==> src/rtl/temp_mon_pkg.sv <==
// Shared types, 7-segment codes and conversion helpers for the temperature monitor.
package temp_mon_pkg;

  typedef enum logic [1:0] {
    ST_IDLE  = 2'd0,
    ST_SETUP = 2'd1,
    ST_SHIFT = 2'd2,
    ST_LATCH = 2'd3
  } rx_state_e;

  // Segment bit order is {DP,G,F,E,D,C,B,A}, active high
  localparam logic [7:0] SEG_0     = 8'h3F;
  localparam logic [7:0] SEG_1     = 8'h06;
  localparam logic [7:0] SEG_2     = 8'h5B;
  localparam logic [7:0] SEG_3     = 8'h4F;
  localparam logic [7:0] SEG_4     = 8'h66;
  localparam logic [7:0] SEG_5     = 8'h6D;
  localparam logic [7:0] SEG_6     = 8'h7D;
  localparam logic [7:0] SEG_7     = 8'h07;
  localparam logic [7:0] SEG_8     = 8'h7F;
  localparam logic [7:0] SEG_9     = 8'h6F;
  localparam logic [7:0] SEG_C     = 8'h39;
  localparam logic [7:0] SEG_F     = 8'h71;
  localparam logic [7:0] SEG_DP    = 8'h80;
  localparam logic [7:0] SEG_BLANK = 8'h00;

  // Largest magnitude the two numeric digits can show
  localparam int DISP_MAX = 99;

  function automatic logic [7:0] seg_digit(input logic [3:0] d);
    logic [7:0] s;
    case (d)
      4'd0:    s = SEG_0;
      4'd1:    s = SEG_1;
      4'd2:    s = SEG_2;
      4'd3:    s = SEG_3;
      4'd4:    s = SEG_4;
      4'd5:    s = SEG_5;
      4'd6:    s = SEG_6;
      4'd7:    s = SEG_7;
      4'd8:    s = SEG_8;
      4'd9:    s = SEG_9;
      default: s = SEG_BLANK;
    endcase
    return s;
  endfunction

  // 0..99 -> {tens, units} BCD
  function automatic logic [7:0] bin_to_bcd2(input logic [6:0] v);
    return {4'(v / 7'd10), 4'(v % 7'd10)};
  endfunction

  // Exact integer Fahrenheit; SV signed division truncates toward zero
  function automatic logic signed [31:0] c_to_f(input logic signed [31:0] c);
    return (c * 32'sd9) / 32'sd5 + 32'sd32;
  endfunction

endpackage

==> src/rtl/lm70_spi_rx.sv <==
// LM70-style SPI reader: polls the sensor, shifts a frame MSB-first on SCK
// rising edges and latches the signed integer temperature field.
//
//   state    | meaning
//   ---------+-----------------------------------------------------------
//   ST_IDLE  | cs_n high, poll counter runs for POLL_CYCLES cycles
//   ST_SETUP | cs_n low, sck low for SCK_DIV cycles before the first edge
//   ST_SHIFT | sck toggles every SCK_DIV cycles, data sampled on rise
//   ST_LATCH | cs_n high one cycle, temperature field captured
module lm70_spi_rx
  import temp_mon_pkg::*;
#(
  parameter int FRAME_BITS  = 16,
  parameter int TEMP_W      = 9,
  parameter int SCK_DIV     = 2,
  parameter int POLL_CYCLES = 64
) (
  input  logic                     clk,
  input  logic                     rst_n,
  input  logic                     sio_i,
  output logic                     cs_n_o,
  output logic                     sck_o,
  output logic signed [TEMP_W-1:0] temp_c_o,
  output logic                     valid_o
);

  localparam int PW = (POLL_CYCLES > 1) ? $clog2(POLL_CYCLES) : 1;
  localparam int DW = (SCK_DIV > 1) ? $clog2(SCK_DIV) : 1;
  localparam int BW = $clog2(FRAME_BITS + 1);
  localparam logic [PW-1:0] POLL_LAST = PW'(POLL_CYCLES - 1);
  localparam logic [DW-1:0] DIV_LOAD  = DW'(SCK_DIV - 1);
  localparam logic [BW-1:0] BITS_LAST = BW'(FRAME_BITS);

  // The temperature field is taken from the top of the frame, so it must fit
  if (FRAME_BITS < TEMP_W) begin : g_frame_chk
    $error("lm70_spi_rx: FRAME_BITS must be >= TEMP_W");
  end

  rx_state_e                state_q, state_d;
  logic [PW-1:0]            poll_q, poll_d;
  logic [DW-1:0]            div_q, div_d;
  logic [BW-1:0]            bits_q, bits_d;
  logic                     sck_q, sck_d;
  logic [FRAME_BITS-1:0]    frame_q, frame_d;
  logic signed [TEMP_W-1:0] temp_q;
  logic                     valid_q;

  // State register
  always_ff @(posedge clk or negedge rst_n) begin
    if (!rst_n) state_q <= ST_IDLE;
    else        state_q <= state_d;
  end

  // Timers, SCK phase, shift register and latched result
  always_ff @(posedge clk or negedge rst_n) begin
    if (!rst_n) begin
      poll_q  <= '0;
      div_q   <= '0;
      bits_q  <= '0;
      sck_q   <= 1'b0;
      frame_q <= '0;
      temp_q  <= '0;
      valid_q <= 1'b0;
    end else begin
      poll_q  <= poll_d;
      div_q   <= div_d;
      bits_q  <= bits_d;
      sck_q   <= sck_d;
      frame_q <= frame_d;
      valid_q <= (state_q == ST_LATCH);
      if (state_q == ST_LATCH) temp_q <= frame_q[FRAME_BITS-1 -: TEMP_W];
    end
  end

  // Next-state and counter logic; sample on the cycle sck goes high
  always_comb begin
    state_d = state_q;
    poll_d  = poll_q;
    div_d   = div_q;
    bits_d  = bits_q;
    sck_d   = sck_q;
    frame_d = frame_q;
    unique case (state_q)
      ST_IDLE: begin
        if (poll_q == POLL_LAST) begin
          poll_d  = '0;
          div_d   = DIV_LOAD;
          state_d = ST_SETUP;
        end else begin
          poll_d = poll_q + 1'b1;
        end
      end
      ST_SETUP: begin
        if (div_q == '0) begin
          div_d   = DIV_LOAD;
          bits_d  = '0;
          state_d = ST_SHIFT;
        end else begin
          div_d = div_q - 1'b1;
        end
      end
      ST_SHIFT: begin
        if (div_q == '0) begin
          div_d = DIV_LOAD;
          sck_d = ~sck_q;
          if (!sck_q) begin
            frame_d = {frame_q[FRAME_BITS-2:0], sio_i};
            bits_d  = bits_q + 1'b1;
          end else if (bits_q == BITS_LAST) begin
            state_d = ST_LATCH;
          end
        end else begin
          div_d = div_q - 1'b1;
        end
      end
      ST_LATCH: begin
        sck_d   = 1'b0;
        state_d = ST_IDLE;
      end
      default: state_d = ST_IDLE;
    endcase
  end

  // Chip select is low only while a frame is being clocked
  always_comb begin
    cs_n_o = 1'b1;
    unique case (state_q)
      ST_SETUP, ST_SHIFT: cs_n_o = 1'b0;
      default:            cs_n_o = 1'b1;
    endcase
  end

  assign sck_o    = sck_q;
  assign temp_c_o = temp_q;
  assign valid_o  = valid_q;

endmodule

==> src/rtl/temp_monitor_spi_scan.sv <==
// Temperature monitor top: SPI sensor reader, C/F display conversion with
// saturation, hysteretic over-temperature alarm and 3-digit display scan.
module temp_monitor_spi_scan
  import temp_mon_pkg::*;
#(
  parameter int FRAME_BITS  = 16,
  parameter int TEMP_W      = 9,
  parameter int SCK_DIV     = 2,
  parameter int POLL_CYCLES = 64,
  parameter int DIGIT_HOLD  = 16,
  parameter int ALARM_HI    = 60,
  parameter int ALARM_HYST  = 5
) (
  input  logic                     clk,
  input  logic                     rst_n,
  input  logic                     sio_i,
  input  logic                     sel_f_i,
  input  logic                     hold_i,
  output logic                     cs_n_o,
  output logic                     sck_o,
  output logic [7:0]               seg_o,
  output logic [2:0]               digit_en_o,
  output logic signed [TEMP_W-1:0] temp_c_o,
  output logic                     temp_valid_o,
  output logic                     alarm_o,
  output logic                     overflow_o
);

  // Conversion width is wide enough for 9*C with no overflow
  localparam int CW = TEMP_W + 5;
  localparam int HW = (DIGIT_HOLD > 1) ? $clog2(DIGIT_HOLD) : 1;
  localparam logic [HW-1:0] SCAN_LOAD = HW'(DIGIT_HOLD - 1);
  localparam logic signed [TEMP_W-1:0] ALARM_SET = TEMP_W'(ALARM_HI);
  localparam logic signed [TEMP_W-1:0] ALARM_CLR = TEMP_W'(ALARM_HI - ALARM_HYST);

  logic signed [TEMP_W-1:0] temp_c;
  logic                     temp_valid;

  lm70_spi_rx #(
    .FRAME_BITS (FRAME_BITS),
    .TEMP_W     (TEMP_W),
    .SCK_DIV    (SCK_DIV),
    .POLL_CYCLES(POLL_CYCLES)
  ) u_rx (
    .clk     (clk),
    .rst_n   (rst_n),
    .sio_i   (sio_i),
    .cs_n_o  (cs_n_o),
    .sck_o   (sck_o),
    .temp_c_o(temp_c),
    .valid_o (temp_valid)
  );

  logic signed [CW-1:0] temp_ext, temp_f, disp_val;
  logic [CW-1:0]        disp_mag;
  logic                 disp_neg, disp_ovf;
  logic [6:0]           disp_sat;
  logic [7:0]           bcd;
  logic [7:0]           units_seg_d, tens_seg_d, letter_seg_d;

  logic [7:0]    units_seg_q, tens_seg_q, letter_seg_q;
  logic          overflow_q;
  logic          alarm_q;
  logic [HW-1:0] scan_q;
  logic [2:0]    digit_en_q;

  // Display value from the latched temperature: select unit, take magnitude, saturate, encode
  always_comb begin
    temp_ext     = CW'(temp_c);
    temp_f       = CW'(c_to_f(32'(temp_c)));
    disp_val     = sel_f_i ? temp_f : temp_ext;
    disp_neg     = disp_val[CW-1];
    disp_mag     = disp_neg ? -disp_val : disp_val;
    disp_ovf     = (disp_mag > CW'(DISP_MAX));
    disp_sat     = disp_ovf ? 7'(DISP_MAX) : disp_mag[6:0];
    bcd          = bin_to_bcd2(disp_sat);
    units_seg_d  = seg_digit(bcd[3:0]);
    tens_seg_d   = (disp_sat < 7'd10) ? SEG_BLANK : seg_digit(bcd[7:4]);
    letter_seg_d = (sel_f_i ? SEG_F : SEG_C) | (disp_neg ? SEG_DP : SEG_BLANK);
  end

  // Display register: loads once per new reading unless frozen
  always_ff @(posedge clk or negedge rst_n) begin
    if (!rst_n) begin
      units_seg_q  <= SEG_0;
      tens_seg_q   <= SEG_BLANK;
      letter_seg_q <= SEG_C;
      overflow_q   <= 1'b0;
    end else if (temp_valid && !hold_i) begin
      units_seg_q  <= units_seg_d;
      tens_seg_q   <= tens_seg_d;
      letter_seg_q <= letter_seg_d;
      overflow_q   <= disp_ovf;
    end
  end

  // Hysteretic alarm, evaluated on each new reading; the band in between holds
  always_ff @(posedge clk or negedge rst_n) begin
    if (!rst_n) begin
      alarm_q <= 1'b0;
    end else if (temp_valid) begin
      if (temp_c >= ALARM_SET)     alarm_q <= 1'b1;
      else if (temp_c < ALARM_CLR) alarm_q <= 1'b0;
    end
  end

  // Free-running digit scan, each enable held DIGIT_HOLD cycles
  always_ff @(posedge clk or negedge rst_n) begin
    if (!rst_n) begin
      scan_q     <= SCAN_LOAD;
      digit_en_q <= 3'b001;
    end else if (scan_q == '0) begin
      scan_q     <= SCAN_LOAD;
      digit_en_q <= {digit_en_q[1:0], digit_en_q[2]};
    end else begin
      scan_q <= scan_q - 1'b1;
    end
  end

  // Segment mux follows the active enable in the same cycle
  always_comb begin
    seg_o = units_seg_q;
    if (digit_en_q[1])      seg_o = tens_seg_q;
    else if (digit_en_q[2]) seg_o = letter_seg_q;
  end

  assign digit_en_o   = digit_en_q;
  assign temp_c_o     = temp_c;
  assign temp_valid_o = temp_valid;
  assign alarm_o      = alarm_q;
  assign overflow_o   = overflow_q;

endmodule
==> config.mk <==
export PLATFORM = ihp-sg13g2
export DESIGN_NAME = temp_monitor_spi_scan
export DESIGN_NICKNAME = d
export VERILOG_FILES = /design/src/rtl/temp_mon_pkg.sv /design/src/rtl/lm70_spi_rx.sv /design/src/rtl/temp_monitor_spi_scan.sv
export SDC_FILE = /design/constraint.sdc
export NUM_CORES = 1
export LEC_CHECK = 0
export BUFFER_PORTS_ARGS = -buffer_cell sg13g2_buf_2
export CORE_MARGIN = 24
export CORE_UTILIZATION = 53
export CTS_CLUSTER_SIZE = 5
export DETAILED_ROUTE_END_ITERATION = 8
export GPL_TIMING_DRIVEN = 0
export PLACE_DENSITY = 0.75
export SYNTH_ARGS = -nofsm -noshare
export SYNTH_HDL_FRONTEND = slang
export SYNTH_SLANG_ARGS = --single-unit
==> constraint.sdc <==
create_clock -name clk -period 4.82 [get_ports clk]
set_input_delay 0.964 -clock clk [delete_from_list [all_inputs] [get_ports clk]]
set_output_delay 0.964 -clock clk [all_outputs]
set_load 0.1 [all_outputs]
# Yosys cells after proc, flatten, opt, wreduce, memory -nomap -nowiden
# Memory sizes are Yosys's and may differ from the RTL's. A register that Yosys moved wholly into a read port is not among the register bits.
# Index checks and enable logic that the tools add are counted.
# word_totals
ff_bits,74
mem_bits_ro,224
in_bits,5
out_inout_bits,25
wordCells,89
mem_count,2
# classes
n_addsub,6
mul,1
n_div,3
n_lt_le_gt_ge,4
n_eq_ne,11
muxes,28
bitwise,3
reduce_logical,16
# mem_list
name,words,width,rd,rd_ports_with_merged_regs,write_ports,line_no,text
(name not given),16,7,1,1,0,temp_mon_pkg.sv:32,case (d)
(name not given),16,7,1,0,0,temp_mon_pkg.sv:32,
# op_table
cell,n
$div A32 B4 Y32 const B,1
$mux W8,4
$mux W14,2
$mux W5,3
$add A14 B7 Y14 const B,1
$gt A14 B7 Y1 const B,1
$mul A9 B5 Y14 const B,1
$mux W7,2
$neg A14 Y14,1
$mux W2,5
$pmux W5 S2,1
$ge A9 B7 Y1 const B,1
$lt A9 B7 Y1 const B,1
$or A7 B8 Y8,1
$pmux W2 S4,1
$reduce_bool A2 Y1,4
$div A7 B4 Y7 const B,1
$lt A7 B4 Y1 const B,1
$mod A7 B4 Y7 const B,1
$add A6 B1 Y6 const B,1
$eq A6 B6 Y1 const B,1
$mux W1,6
$mux W6,1
$ne A2 B1 Y1 const B,3
other kinds (19),27

# Longest topological paths before layout
# Gate-level depths: netlist of run 1.
# An unclocked memory read counts as a cell.
# logic_depth
word_depth,11
ltp_mapped,40
mapped_depth_nobuf,27

# Cells and area by module
# Synthesis of run 1 repeated with hierarchy kept, for this count alone.
# unflattened
cells_unflattened,1018
hier_area_um2,12875.5
# by_module_without_submodules
mod,n_inst,cells_each,area_each_um2,seq_area_each_um2
temp_monitor_spi_scan,1,882,9702.2,1273.7
lm70_spi_rx,1,136,3173.3,2008.5

# Worst setup path after synthesis of run 1
# Ideal clock, no wire load.
# synth_path
path_kind,flip-flop to flip-flop
from,register u_rx.temp_q[3] (netlist: u_rx.temp_c_o[3])
to,register units_seg_q[3]
setup_ps,127
t_arrival_ps,4997
required_ps,4693
slack_ps,-303
stages_incl_launch_ff,37
path_buffers,9
synth_period_minus_slack_ps,5123
cell_sequence,dfrbpq_1 -> buf_4 -> nand2_1 -> a221oi_1 -> or2_1 -> mux2_1 -> or4_1 -> buf_4 -> mux2_1 -> a221oi_1 -> buf_8 -> buf_16 -> and4_1 -> a221oi_1 -> a21oi_2 -> xor2_1 -> mux2_1 -> a22oi_1 -> buf_4 -> and2_2 -> and4_1 -> a21o_1 -> buf_4 -> a21o_2 -> a21o_1 -> a21oi_2 -> buf_8 -> nor2b_2 -> buf_8 -> and2_1 -> a21oi_2 -> a221oi_1 -> buf_4 -> xnor2_1 -> mux2_1 -> mux2_1 -> o21ai_1
# synth_between
elab_chain_len,9
# synth_lines
element,line_no,text
from (decl),lm70_spi_rx.sv:45,logic signed [TEMP_W-1:0] temp_q;
from (signal assigned),lm70_spi_rx.sv:71,if (state_q == ST_LATCH) temp_q <= frame_q[FRAME_BITS-1 -: TEMP_W];
$mul A9 B5 Y14,temp_mon_pkg.sv:55,return (c * 32'sd9) / 32'sd5 + 32'sd32;
$div A32 B4 Y32,temp_mon_pkg.sv:55,
$add A14 B7 Y14,temp_mon_pkg.sv:55,
$mux W14 (*),temp_monitor_spi_scan.sv:71,disp_val = sel_f_i ? temp_f : temp_ext;
$neg A14 Y14,temp_monitor_spi_scan.sv:73,disp_mag = disp_neg ? -disp_val : disp_val;
$mux W14 (*),temp_monitor_spi_scan.sv:73,
$gt A14 B7 Y1,temp_monitor_spi_scan.sv:74,disp_ovf = (disp_mag > CW'(DISP_MAX));
$mux W7 (*),temp_monitor_spi_scan.sv:75,disp_sat = disp_ovf ? 7'(DISP_MAX) : disp_mag[6:0];
$mod A7 B4 Y7 (*),temp_mon_pkg.sv:50,"return {4'(v / 7'd10), 4'(v % 7'd10)};"
to (decl),temp_monitor_spi_scan.sv:61,"logic [7:0] units_seg_q, tens_seg_q, letter_seg_q;"
# Mark *: on every way between the ends. The rest lies on a longest branch, timed or not.
# A chain may end at the register's enable or synchronous reset.

# Worst setup path after layout of run 1
# layout_path
from,register u_rx.temp_q[2] (netlist: u_rx.temp_c_o[2])
to,register units_seg_q[3]
# Same word-level chain as after synthesis.

==> run summary, run 1 <==
power per cell area: 95.6 nW/µm²
final setup vio count: 14
CTS Buf Count: 17
Yosys cell types: 40
Syn-to-layout area delta: 28.6%
Layout Cells excl Fill: 1,190
worst hold path depth: 1
htree depth: 4
final hold slack: 0.280 ns
CP Class: flip-flop to flip-flop
global-route wire length before repair: 46,400 µm
max-slew violation count: 0
DRT iter0 DRCs: 842
Residual DRC: 0
worst r2r src: u_rx.temp_c_o[2]
Seq cells post-synth: 67
Worst R2R End: units_seg_q[3]
CTS root buf: buf_8
Yosys warnings: 2
Tightest Hold Check Type: flip-flop to flip-flop
register area share after synthesis: 0.266
Worst Hold Path EP: u_rx.poll_q[3]
core footprint: 22,400 µm²
Max-Cap Viols: 0
CP dominant cell by count: buf_2
Hold Path Origin: u_rx.poll_q[3]
tap cells: 0
via/cell ratio: 6.68
# IOs: 30
die extent in x: 201 µm
fmax: 0.187 GHz
flop2flop setup slack: -0.53 ns
# nets final: 1,182
CTS tree: done
min Tclk post-route: 5.35 ns
clock tree buffer depth: 2
DRT antenna net count: 0
vias: 7,945
failing checks: fanout limit, setup timing
path depth of the worst reg2reg path: 45
CP Capture Type: flip-flop
Netlist Area Pre-Place: 12,300 µm²
Static Leak: 0.546 µW
DRT Pass-1 Iters: 5
Final WS setup: -0.534 ns
Main synth FF type: dfrbpq_1
Total GRT Usage: 0.0960
die height: 201 µm
dpl cells: 1,016
Fin Clk Skew: 0.00676 ns
pin count of the biggest net entering global routing: 17
Largest stage delay, worst path: 0.21 ns
Comb pwr share: 0.043
CP startpoint kind: flip-flop
clock power share: 0.466
Post-Syn Nets: 927
worst-skew pair later-pin latency: 0.29 ns
Max VDD drop: 1.70 mV
Final Wtd Congestion: 0.473
DP Wirelength: 20,100 µm
sw frac: 0.154
overflow left after global routing: 0
drt wl/cell: 24.9 µm
Worst Tran Pin Value: 0.436 ns
Sequential Power Share: 0.491
vias in the first global route: 7,524
max_slew headroom: 0.826
final critical-path share of the clock period: 1.11
Cells after Synth: 922
routed wire length: 29,700 µm
Switch Pwr: 235 µW
Num Clock Sinks: 67
P_int: 1280 µW
Required @ worst endpoint: 4.98 ns
pins over their fanout limit: 1
Crit path arrival time: 5.52 ns
initial antenna violation count: 0
CP Max Fanout: 8
Clock transition at path regs: 0.03 ns
# port buffers: 28
synthesized area per cell: 13.4 µm²
Hold Vio Cnt, Final: 0
Rows: 39
fraction of layout cells with a size suffix above 1: 0.198
n_diodes: 0
die area: 40,300 µm²
RSZ-0062 raised after global routing: true
starting density of the core: 0.550
Crit-path slowest cell: a221oi_1
status: finished, violations left
-- power by group through the flow --
stage / Combinational, µW / Clock, µW / Sequential, µW
global placement: 49.2 / 0 / 753
floorplan: 35.7 / 0 / 753
CTS: 58.1 / 715 / 746
finish: 65.4 / 707 / 746
global route: 70.4 / 738 / 746
detailed placement: 52.9 / 0 / 753
-- Yosys cell counts, types with 9 or more instances --
library cell / instances / area, µm²
a21oi_1: 54 / 490
xnor2_1: 36 / 523
nand2b_1: 23 / 209
mux2_1: 52 / 943
xor2_1: 15 / 218
and2_1: 28 / 254
a22oi_1: 17 / 184
inv_1: 26 / 142
nand3_1: 35 / 318
dfrbpq_1: 67 / 3280
nor2b_1: 13 / 118
nor2_1: 85 / 617
or3_1: 9 / 114
a21o_1: 29 / 368
and3_1: 9 / 114
a221oi_1: 29 / 421
nor4_1: 17 / 185
nand2_1: 75 / 544
o21ai_1: 75 / 680
buf_1: 43 / 312
nand4_1: 20 / 218
nor4_2: 9 / 196
or2_1: 17 / 154
buf_2: 24 / 218
nor3_1: 42 / 381
buf_4: 16 / 232
-- cell type report --
type | count | area [µm²]
multi-input cells | 732 | 8030
fillers | 1016 | 6550
inverters | 30 | 189
clock inverters | 13 | 70.8
flip-flops and latches | 67 | 3290
clock buffers | 19 | 764
repair buffers | 241 | 2420
plain buffers | 88 | 1120
-- how the worst max path moves through the flow --
stage / start / end / depth (start not counted)
3_5_place_dp: u_rx.temp_c_o[5] / units_seg_q[3] / 44
3_3_place_gp: u_rx.temp_c_o[4] / units_seg_q[3] / 33
5_1_grt: u_rx.temp_c_o[4] / units_seg_q[2] / 44
4_1_cts: u_rx.temp_c_o[1] / units_seg_q[3] / 41
6_report: u_rx.temp_c_o[2] / units_seg_q[3] / 45
2_1_floorplan: u_rx.temp_c_o[3] / units_seg_q[3] / 36
-- worst max-delay path: cells and delay by family, from the launching register on --
family / cells / cell delay (ns)
compound gates: 8 / 0.89
xor+xnor: 2 / 0.31
buf+inv: 21 / 2.15
flops: 1 / 0.20
mux: 3 / 0.51
simple gates: 11 / 1.15
-- cell families after synthesis --
| family | after synthesis | share of synthesized area |
|---|---|---|
| compound gates | 213 | 0.184 |
| xor+xnor | 51 | 0.0600 |
| buf+inv | 123 | 0.0982 |
| flops | 67 | 0.266 |
| mux | 52 | 0.0764 |
| simple gates | 416 | 0.315 |
-- layer usage --
metal,track usage,up-vias,wire (µm)
Metal3,0.146,501,12500
Metal2,0.243,3596,14700
Metal5,0,-,45
Metal4,0.00556,17,2480
Metal1,-,3831,-
-- cells in the final DEF, fill, tap and decap left out, types with 16 or more instances in the layout --
cell      Yosys  layout
a21o_1       29      29
a21oi_1      54      44
a21oi_2       6      16
a221oi_1     29      29
a22oi_1      17      17
and2_1       28      26
buf_1        43     191
buf_16        2      27
buf_2        24      86
buf_8         8      30
dfrbpq_1     67      60
inv_1        26      37
mux2_1       52      52
nand2_1      75      70
nand2b_1     23      22
nand3_1      35      35
nand4_1      20      20
nor2_1       85      82
nor3_1       42      39
o21ai_1      75      75
or2_1        17      17
xnor2_1      36      36
-- what timing repair did --
item,4_1_cts,5_1_grt
gates cloned,0,0
pin swaps,58,57
setup endpoints to repair,15,14
setup buffers,112,41
hold buffers,0,0
resized for setup,102,40
-- flip-flops by register name, summed over array words and instances (netlist names), 2 cells and up --
| signal | flops |
|---|---|
| u_rx.frame_q | 16 |
| u_rx.temp_c_o | 9 |
| tens_seg_q | 7 |
| units_seg_q | 7 |
| u_rx.poll_q | 6 |
| u_rx.bits_q | 5 |
| scan_q | 4 |
| digit_en_o | 3 |
| letter_seg_q | 3 |
| u_rx.state_q | 2 |
-- stage by stage --
stage / total power, µW / TNS (ns) / cell area (µm²) / setup slack, ns / utilization
after floorplan: 789 / -0.0205 / 12400 / -0.0205 / -
after global placement: 802 / -3.58 / 12700 / -0.430 / 0.565
after detailed placement: 806 / -20.46 / 13100 / -1.68 / 0.586
after CTS: 1520 / -3.77 / 15400 / -0.332 / 0.688
after global routing: 1550 / -10.52 / 15900 / -0.828 / 0.708
final: 1520 / -6.56 / 15900 / -0.534 / 0.708
Power figures use the tool's default switching activity.
==> inputs of run 2 (changes only) <==
- CORE_MARGIN: 24 -> 20
- REMOVE_ABC_BUFFERS: unset -> 1
==> run 2 against run 1 <==
The flow still finishes with violations (fanout limit, setup timing). Combinational power about the same. Sequential share of layout area increased by 1.0 points. Routed wire length decreased by 2.2%. Critical path type unchanged. Critical endpoint unchanged. Largest cell class unchanged.
==> run summary, run 2 (synthesized netlist as in run 1, its figures left out) <==
status: finished, violations left
failing checks: fanout limit, setup timing
drt wl/cell: 25.5 µm (+2.3%)
Required @ worst endpoint: 4.98 ns (about the same)
CTS Hold Bufs: 0 (unchanged)
pin count of the biggest net entering global routing: 17 (unchanged)
Largest register FFs: 16 (unchanged)
pins over their fanout limit: 1 (unchanged)
DRT antenna net count: 0 (unchanged)
Crit path arrival time: 5.36 ns (-0.16 ns)
CP Capture Type: flip-flop
vias: 7,821 (-1.6%)
Total GRT Usage: 0.101 (+0.00530)
Syn-to-layout area delta: 22.5%
Final WS setup: -0.385 ns (+0.149 ns)
DRT Pass-1 Iters: 5 (unchanged)
Max VDD drop: 1.25 mV (-27%)
worst-skew pair later-pin latency: 0.29 ns (about the same)
Crit-path slowest cell: a221oi_1
DRT iter0 DRCs: 672 (-20%)
Metal2 Wirelength: 14,600 µm (-0.61%)
Largest stage delay, worst path: 0.23 ns (+0.02 ns)
DP Wirelength: 18,600 µm (-7.5%)
DR WL Metal4: 2620 µm (+5.4%)
CTS Buf Count: 17 (unchanged)
max_slew headroom: 0.798 (-0.0285)
post-place setup slack: -2.14 ns (-0.460 ns)
CTS root buf: buf_8
Rows: 39 (unchanged)
CP Class: flip-flop to flip-flop
CP startpoint kind: flip-flop
min Tclk post-route: 5.21 ns (-0.149 ns)
Max-Cap Viols: 0 (unchanged)
final setup vio count: 14 (unchanged)
n_diodes: 0 (unchanged)
Worst Tran Pin Value: 0.507 ns (+0.0714 ns)
die area: 37,100 µm² (-7.8%)
Num Clock Sinks: 67 (unchanged)
htree depth: 4 (unchanged)
CP Max Fanout: 8 (unchanged)
Residual DRC: 0 (unchanged)
RSZ-0062 raised after global routing: true
Filler Cell Count: 1,051 (+3.4%)
fraction of layout cells with a size suffix above 1: 0.191 (-0.00763)
# nets final: 1,132 (-4.2%)
Clock transition at path regs: 0.03 ns (about the same)
area occupied by multi-input gates: 8080 µm² (+0.70%)
tap cells: 0 (unchanged)
clock tree buffer depth: 2 (unchanged)
routed wire length: 29,000 µm (-2.2%)
# port buffers: 29 (+3.6%)
max-slew violation count: 0 (unchanged)
# IOs: 30 (unchanged)
fmax: 0.192 GHz (+2.9%)
global-route wire length before repair: 45,300 µm (-2.4%)
core footprint: 22,400 µm² (unchanged)
CTS tree: done
Static Leak: 0.578 µW (+5.9%)
via/cell ratio: 6.87 (+2.9%)
Largest Register: u_rx.frame_q
Final Wtd Congestion: 0.487 (+2.9%)
utilization after layout: 0.674 (-0.0336)
initial antenna violation count: 0 (unchanged)
overflow left after global routing: 0 (unchanged)
starting density of the core: 0.550 (unchanged)
most common cell after layout, fill and taps aside: buf_1
Tightest Hold Check Type: flip-flop to flip-flop
Hold Vio Cnt, Final: 0 (unchanged)
vias in the first global route: 7,211 (-4.2%)
final critical-path share of the clock period: 1.08 (-0.0309)
power per cell area: 101 nW/µm² (+5.2%)
FF+latch area: 3290 µm² (unchanged)
die extent in x: 193 µm (-4.0%)
Fin Clk Skew: 0.00447 ns (-0.00229 ns)
die height: 193 µm (-4.0%)
Metal3 WL: 11,700 µm (-6.0%)
most frequent cells in the layout: 175 x buf_1, 79 x nor2_1, 75 x o21ai_1, 67 x nand2_1, 64 x buf_2
==> run 2: per-layer routing <==
metal,GRT usage,part of all wire,vias to the layer above
Metal5,0.000572,0.0033,-
Metal4,0.00679,0.090,12
Metal3,0.146,0.40,506
Metal2,0.266,0.50,3570
Metal1,-,-,3733
==> run 2: area by class of cell <==
class	count	area share
clock buffers	17	0.0495
flip-flops and latches	67	0.218
clock inverters	13	0.00468
multi-input cells	732	0.534
repair buffers	279	0.182
inverters	30	0.0118
==> run 2: stage by stage <==
stage	setup TNS (ns)	hold slack [ns]	instances	area [µm²]	power, µW
floorplan	-21.63	0.260	829	11300	784
global placement	-37.65	0.270	858	11600	799
detailed placement	-27.23	0.274	961	12300	802
finish	-3.76	0.276	1138	15100	1520
CTS	-2.38	0.281	1097	14500	1520
global route	-8.86	0.293	1138	15100	1560
==> run 2: worst max-delay path: cells and delay by family, from the launching register on <==
family                    cells  cell delay (ns)
AOI/OAI and AO/OA            12             1.66
buffers and inverters        14             1.39
muxes                         5             0.79
and+or+nand+nor               6             0.78
DFF                           1             0.22
xor gates and xnor gates      2             0.21
==> run 2: report_power, final <==
part | switching [µW] | internal [µW]
combinational | 37.6 | 27.6
sequential | 0 | 746
clock | 206 | 504
==> run 2: what timing repair did <==
action,CTS,global route
pin swaps,56,47
endpoints found under the setup margin,15,14
gates resized for setup,128,52
setup buffers,112,56
gates cloned,0,0
==> run 2: path summary, 6_finish.rpt <==
check	from	end	slack, ns	cells after the start
max in group asynchronous	rst_n	u_rx.temp_c_o[6]	3.23	4
worst max register to register	u_rx.temp_c_o[4]	units_seg_q[3]	-0.39	39
worst min register to register	u_rx.poll_q[3]	u_rx.poll_q[3]	0.28	1
worst min-delay path	u_rx.poll_q[3]	u_rx.poll_q[3]	0.28	1
worst max-delay path	u_rx.temp_c_o[4]	units_seg_q[3]	-0.39	39
min in group asynchronous	rst_n	letter_seg_q[3]	0.88	1
==> inputs of run 3 (changes only) <==
- CORE_ASPECT_RATIO: unset -> 2
==> run 3 against run 2 <==
The flow still finishes with violations (fanout limit, setup timing). Maximum frequency is 2.1% lower. Clock skew is 0.0063 ns higher. First-iteration DRC count is 34% higher. Count of clock-buffer cells in the layout stayed put. Setup slack worse by 0.11 ns. Sequential power hardly changed. Global-route usage is 0.62 points higher. Utilization is 0.55 points lower. Design area is 0.64% higher. Power is 0.54% higher. Largest power group unchanged.
==> run summary, run 3 (synthesized netlist as in run 1, its figures left out) <==
Crit path arrival time: 5.49 ns (+0.13 ns)
placed instance area: 12,400 µm² (+0.35%)
Static Leak: 0.592 µW (+2.4%)
status: finished, violations left
CP startpoint kind: flip-flop
Worst Tran Pin Value: 0.458 ns (-0.0489 ns)
fmax: 0.188 GHz (-2.1%)
DRT antenna net count: 0 (unchanged)
failing checks: fanout limit, setup timing
# nets final: 1,141 (+0.80%)
Rows: 56 (+44%)
Worst R2R End: tens_seg_q[0]
Largest register FFs: 16 (unchanged)
overflow left after global routing: 0 (unchanged)
max-slew violation count: 0 (unchanged)
CTS root buf: buf_8
min Tclk post-route: 5.32 ns (+0.110 ns)
# port buffers: 29 (unchanged)
die height: 256 µm (+33%)
Filler Cell Count: 1,080 (+2.8%)
FF+latch area: 3300 µm² (about the same)
Clock transition at path regs: 0.03 ns (about the same)
CP Class: flip-flop to flip-flop
Crit-path slowest cell: nor4_2
Total GRT Usage: 0.108 (+0.00622)
Max-Cap Viols: 0 (unchanged)
Largest Register: u_rx.frame_q
final setup vio count: 14 (unchanged)
most common cell after layout, fill and taps aside: buf_1
die extent in x: 148 µm (-23%)
max_slew headroom: 0.817 (+0.0195)
Final WS setup: -0.495 ns (-0.110 ns)
final hold slack: 0.282 ns (+0.00528 ns)
clock tree buffer depth: 2 (unchanged)
Final Wtd Congestion: 0.508 (+4.2%)
Tightest Hold Check Type: flip-flop to flip-flop
drt wl/cell: 27.0 µm (+5.7%)
area occupied by multi-input gates: 8080 µm² (about the same)
global-route wire length before repair: 46,900 µm (+3.5%)
die area: 37,800 µm² (+2.0%)
vias: 8,198 (+4.8%)
Worst Hold Path EP: scan_q[3]
CP Max Fanout: 8 (unchanged)
Largest stage delay, worst path: 0.26 ns (+0.03 ns)
RSZ-0062 raised after global routing: true
worst r2r src: u_rx.temp_c_o[3]
Residual DRC: 0 (unchanged)
Design Area, Final: 15,200 µm² (+0.64%)
worst hold path depth: 1 (unchanged)
pins over their fanout limit: 1 (unchanged)
Hold Path Origin: scan_q[3]
# IOs: 30 (unchanged)
tap cells: 0 (unchanged)
core footprint: 22,800 µm² (+1.5%)
htree depth: 4 (unchanged)
power per cell area: 100 nW/µm² (about the same)
DP Wirelength: 20,700 µm (+11%)
Hold Vio Cnt, Final: 0 (unchanged)
CTS tree: done
DRT iter0 DRCs: 901 (+34%)
via/cell ratio: 7.15 (+4.0%)
routed wire length: 30,900 µm (+6.5%)
vias in the first global route: 7,118 (-1.3%)
initial antenna violation count: 0 (unchanged)
Required @ worst endpoint: 5.00 ns (+0.02 ns)
Num Clock Sinks: 67 (unchanged)
most frequent cells in the layout: 185 x buf_1, 79 x nor2_1, 75 x o21ai_1, 69 x nand2_1, 67 x buf_2
starting density of the core: 0.542 (-0.00794)
CP Capture Type: flip-flop
worst-skew pair later-pin latency: 0.29 ns (about the same)
path depth of the worst reg2reg path: 40 (+2.6%)
fraction of layout cells with a size suffix above 1: 0.190 (-0.000624)
CTS Hold Bufs: 0 (unchanged)
Syn-to-layout area delta: 23.3%
DRT Pass-1 Iters: 7 (+2)
final critical-path share of the clock period: 1.10 (+0.0228)
Fin Clk Skew: 0.0108 ns (+0.00634 ns)
Max VDD drop: 1.63 mV (+30%)
CTS Buf Count: 17 (unchanged)
flop2flop setup slack: -0.50 ns (-0.11 ns)
pin count of the biggest net entering global routing: 17 (unchanged)
final setup TNS: -6.07 ns (-2.31 ns)
n_diodes: 0 (unchanged)
==> run 3: layout make-up <==
class	count	area share
multi-input cells	732	0.531
flip-flops and latches	67	0.217
repair buffers	288	0.187
clock buffers	17	0.0492
inverters	30	0.0119
clock inverters	13	0.00465
==> run 3: repair_timing <==
| item | 4_1_cts | 5_1_grt |
|---|---|---|
| pin swaps | 58 | 45 |
| gates resized for setup | 128 | 41 |
| setup buffers | 116 | 46 |
| setup endpoints to repair | 16 | 14 |
==> run 3: worst max-delay path: cells and delay by family, from the launching register on <==
| family | cells | cell delay (ns) |
|---|---|---|
| XOR/XNOR | 2 | 0.24 |
| multiplexers | 1 | 0.20 |
| buffers and inverters | 13 | 1.41 |
| AND/OR/NAND/NOR | 16 | 2.18 |
| AO/OA/AOI/OAI | 8 | 0.92 |
| flip-flops | 1 | 0.20 |
==> run 3: metrics by stage <==
stage / power [µW] / util / worst slack, ns / cells
final: 1530 / 0.669 / -0.495 / 1147
after global routing: 1570 / 0.669 / -0.824 / 1147
after CTS: 1520 / 0.646 / -0.264 / 1106
after detailed placement: 804 / 0.543 / -2.28 / 967
after global placement: 799 / 0.508 / -3.14 / 858
after floorplan: 784 / - / -1.73 / 829
==> run 3: power breakdown <==
| group | switching (µW) | internal (µW) | total, µW |
|---|---|---|---|
| sequential | 0 | 746 | 746 |
| combinational | 41.7 | 35.0 | 76.9 |
| clock | 203 | 504 | 707 |
| total | 244 | 1280 | 1530 |
==> run 3: worst max-delay path by stage <==
stage / from / to / slack [ns] / cells after the start
floorplan: u_rx.temp_c_o[5] / units_seg_q[3] / -1.73 / 26
global placement: u_rx.temp_c_o[5] / units_seg_q[3] / -3.14 / 26
detailed placement: u_rx.temp_c_o[1] / units_seg_q[3] / -2.28 / 37
finish: u_rx.temp_c_o[3] / tens_seg_q[0] / -0.50 / 40
global route: u_rx.temp_c_o[1] / units_seg_q[3] / -0.82 / 38
CTS: u_rx.temp_c_o[3] / units_seg_q[3] / -0.26 / 39
==> run 3: per-layer routing <==
layer	track usage	routed length, µm	share of wire
Metal2	0.324	15700	0.51
Metal3	0.116	10000	0.32
Metal4	0.0192	5200	0.17
Metal5	0	3	0.000097
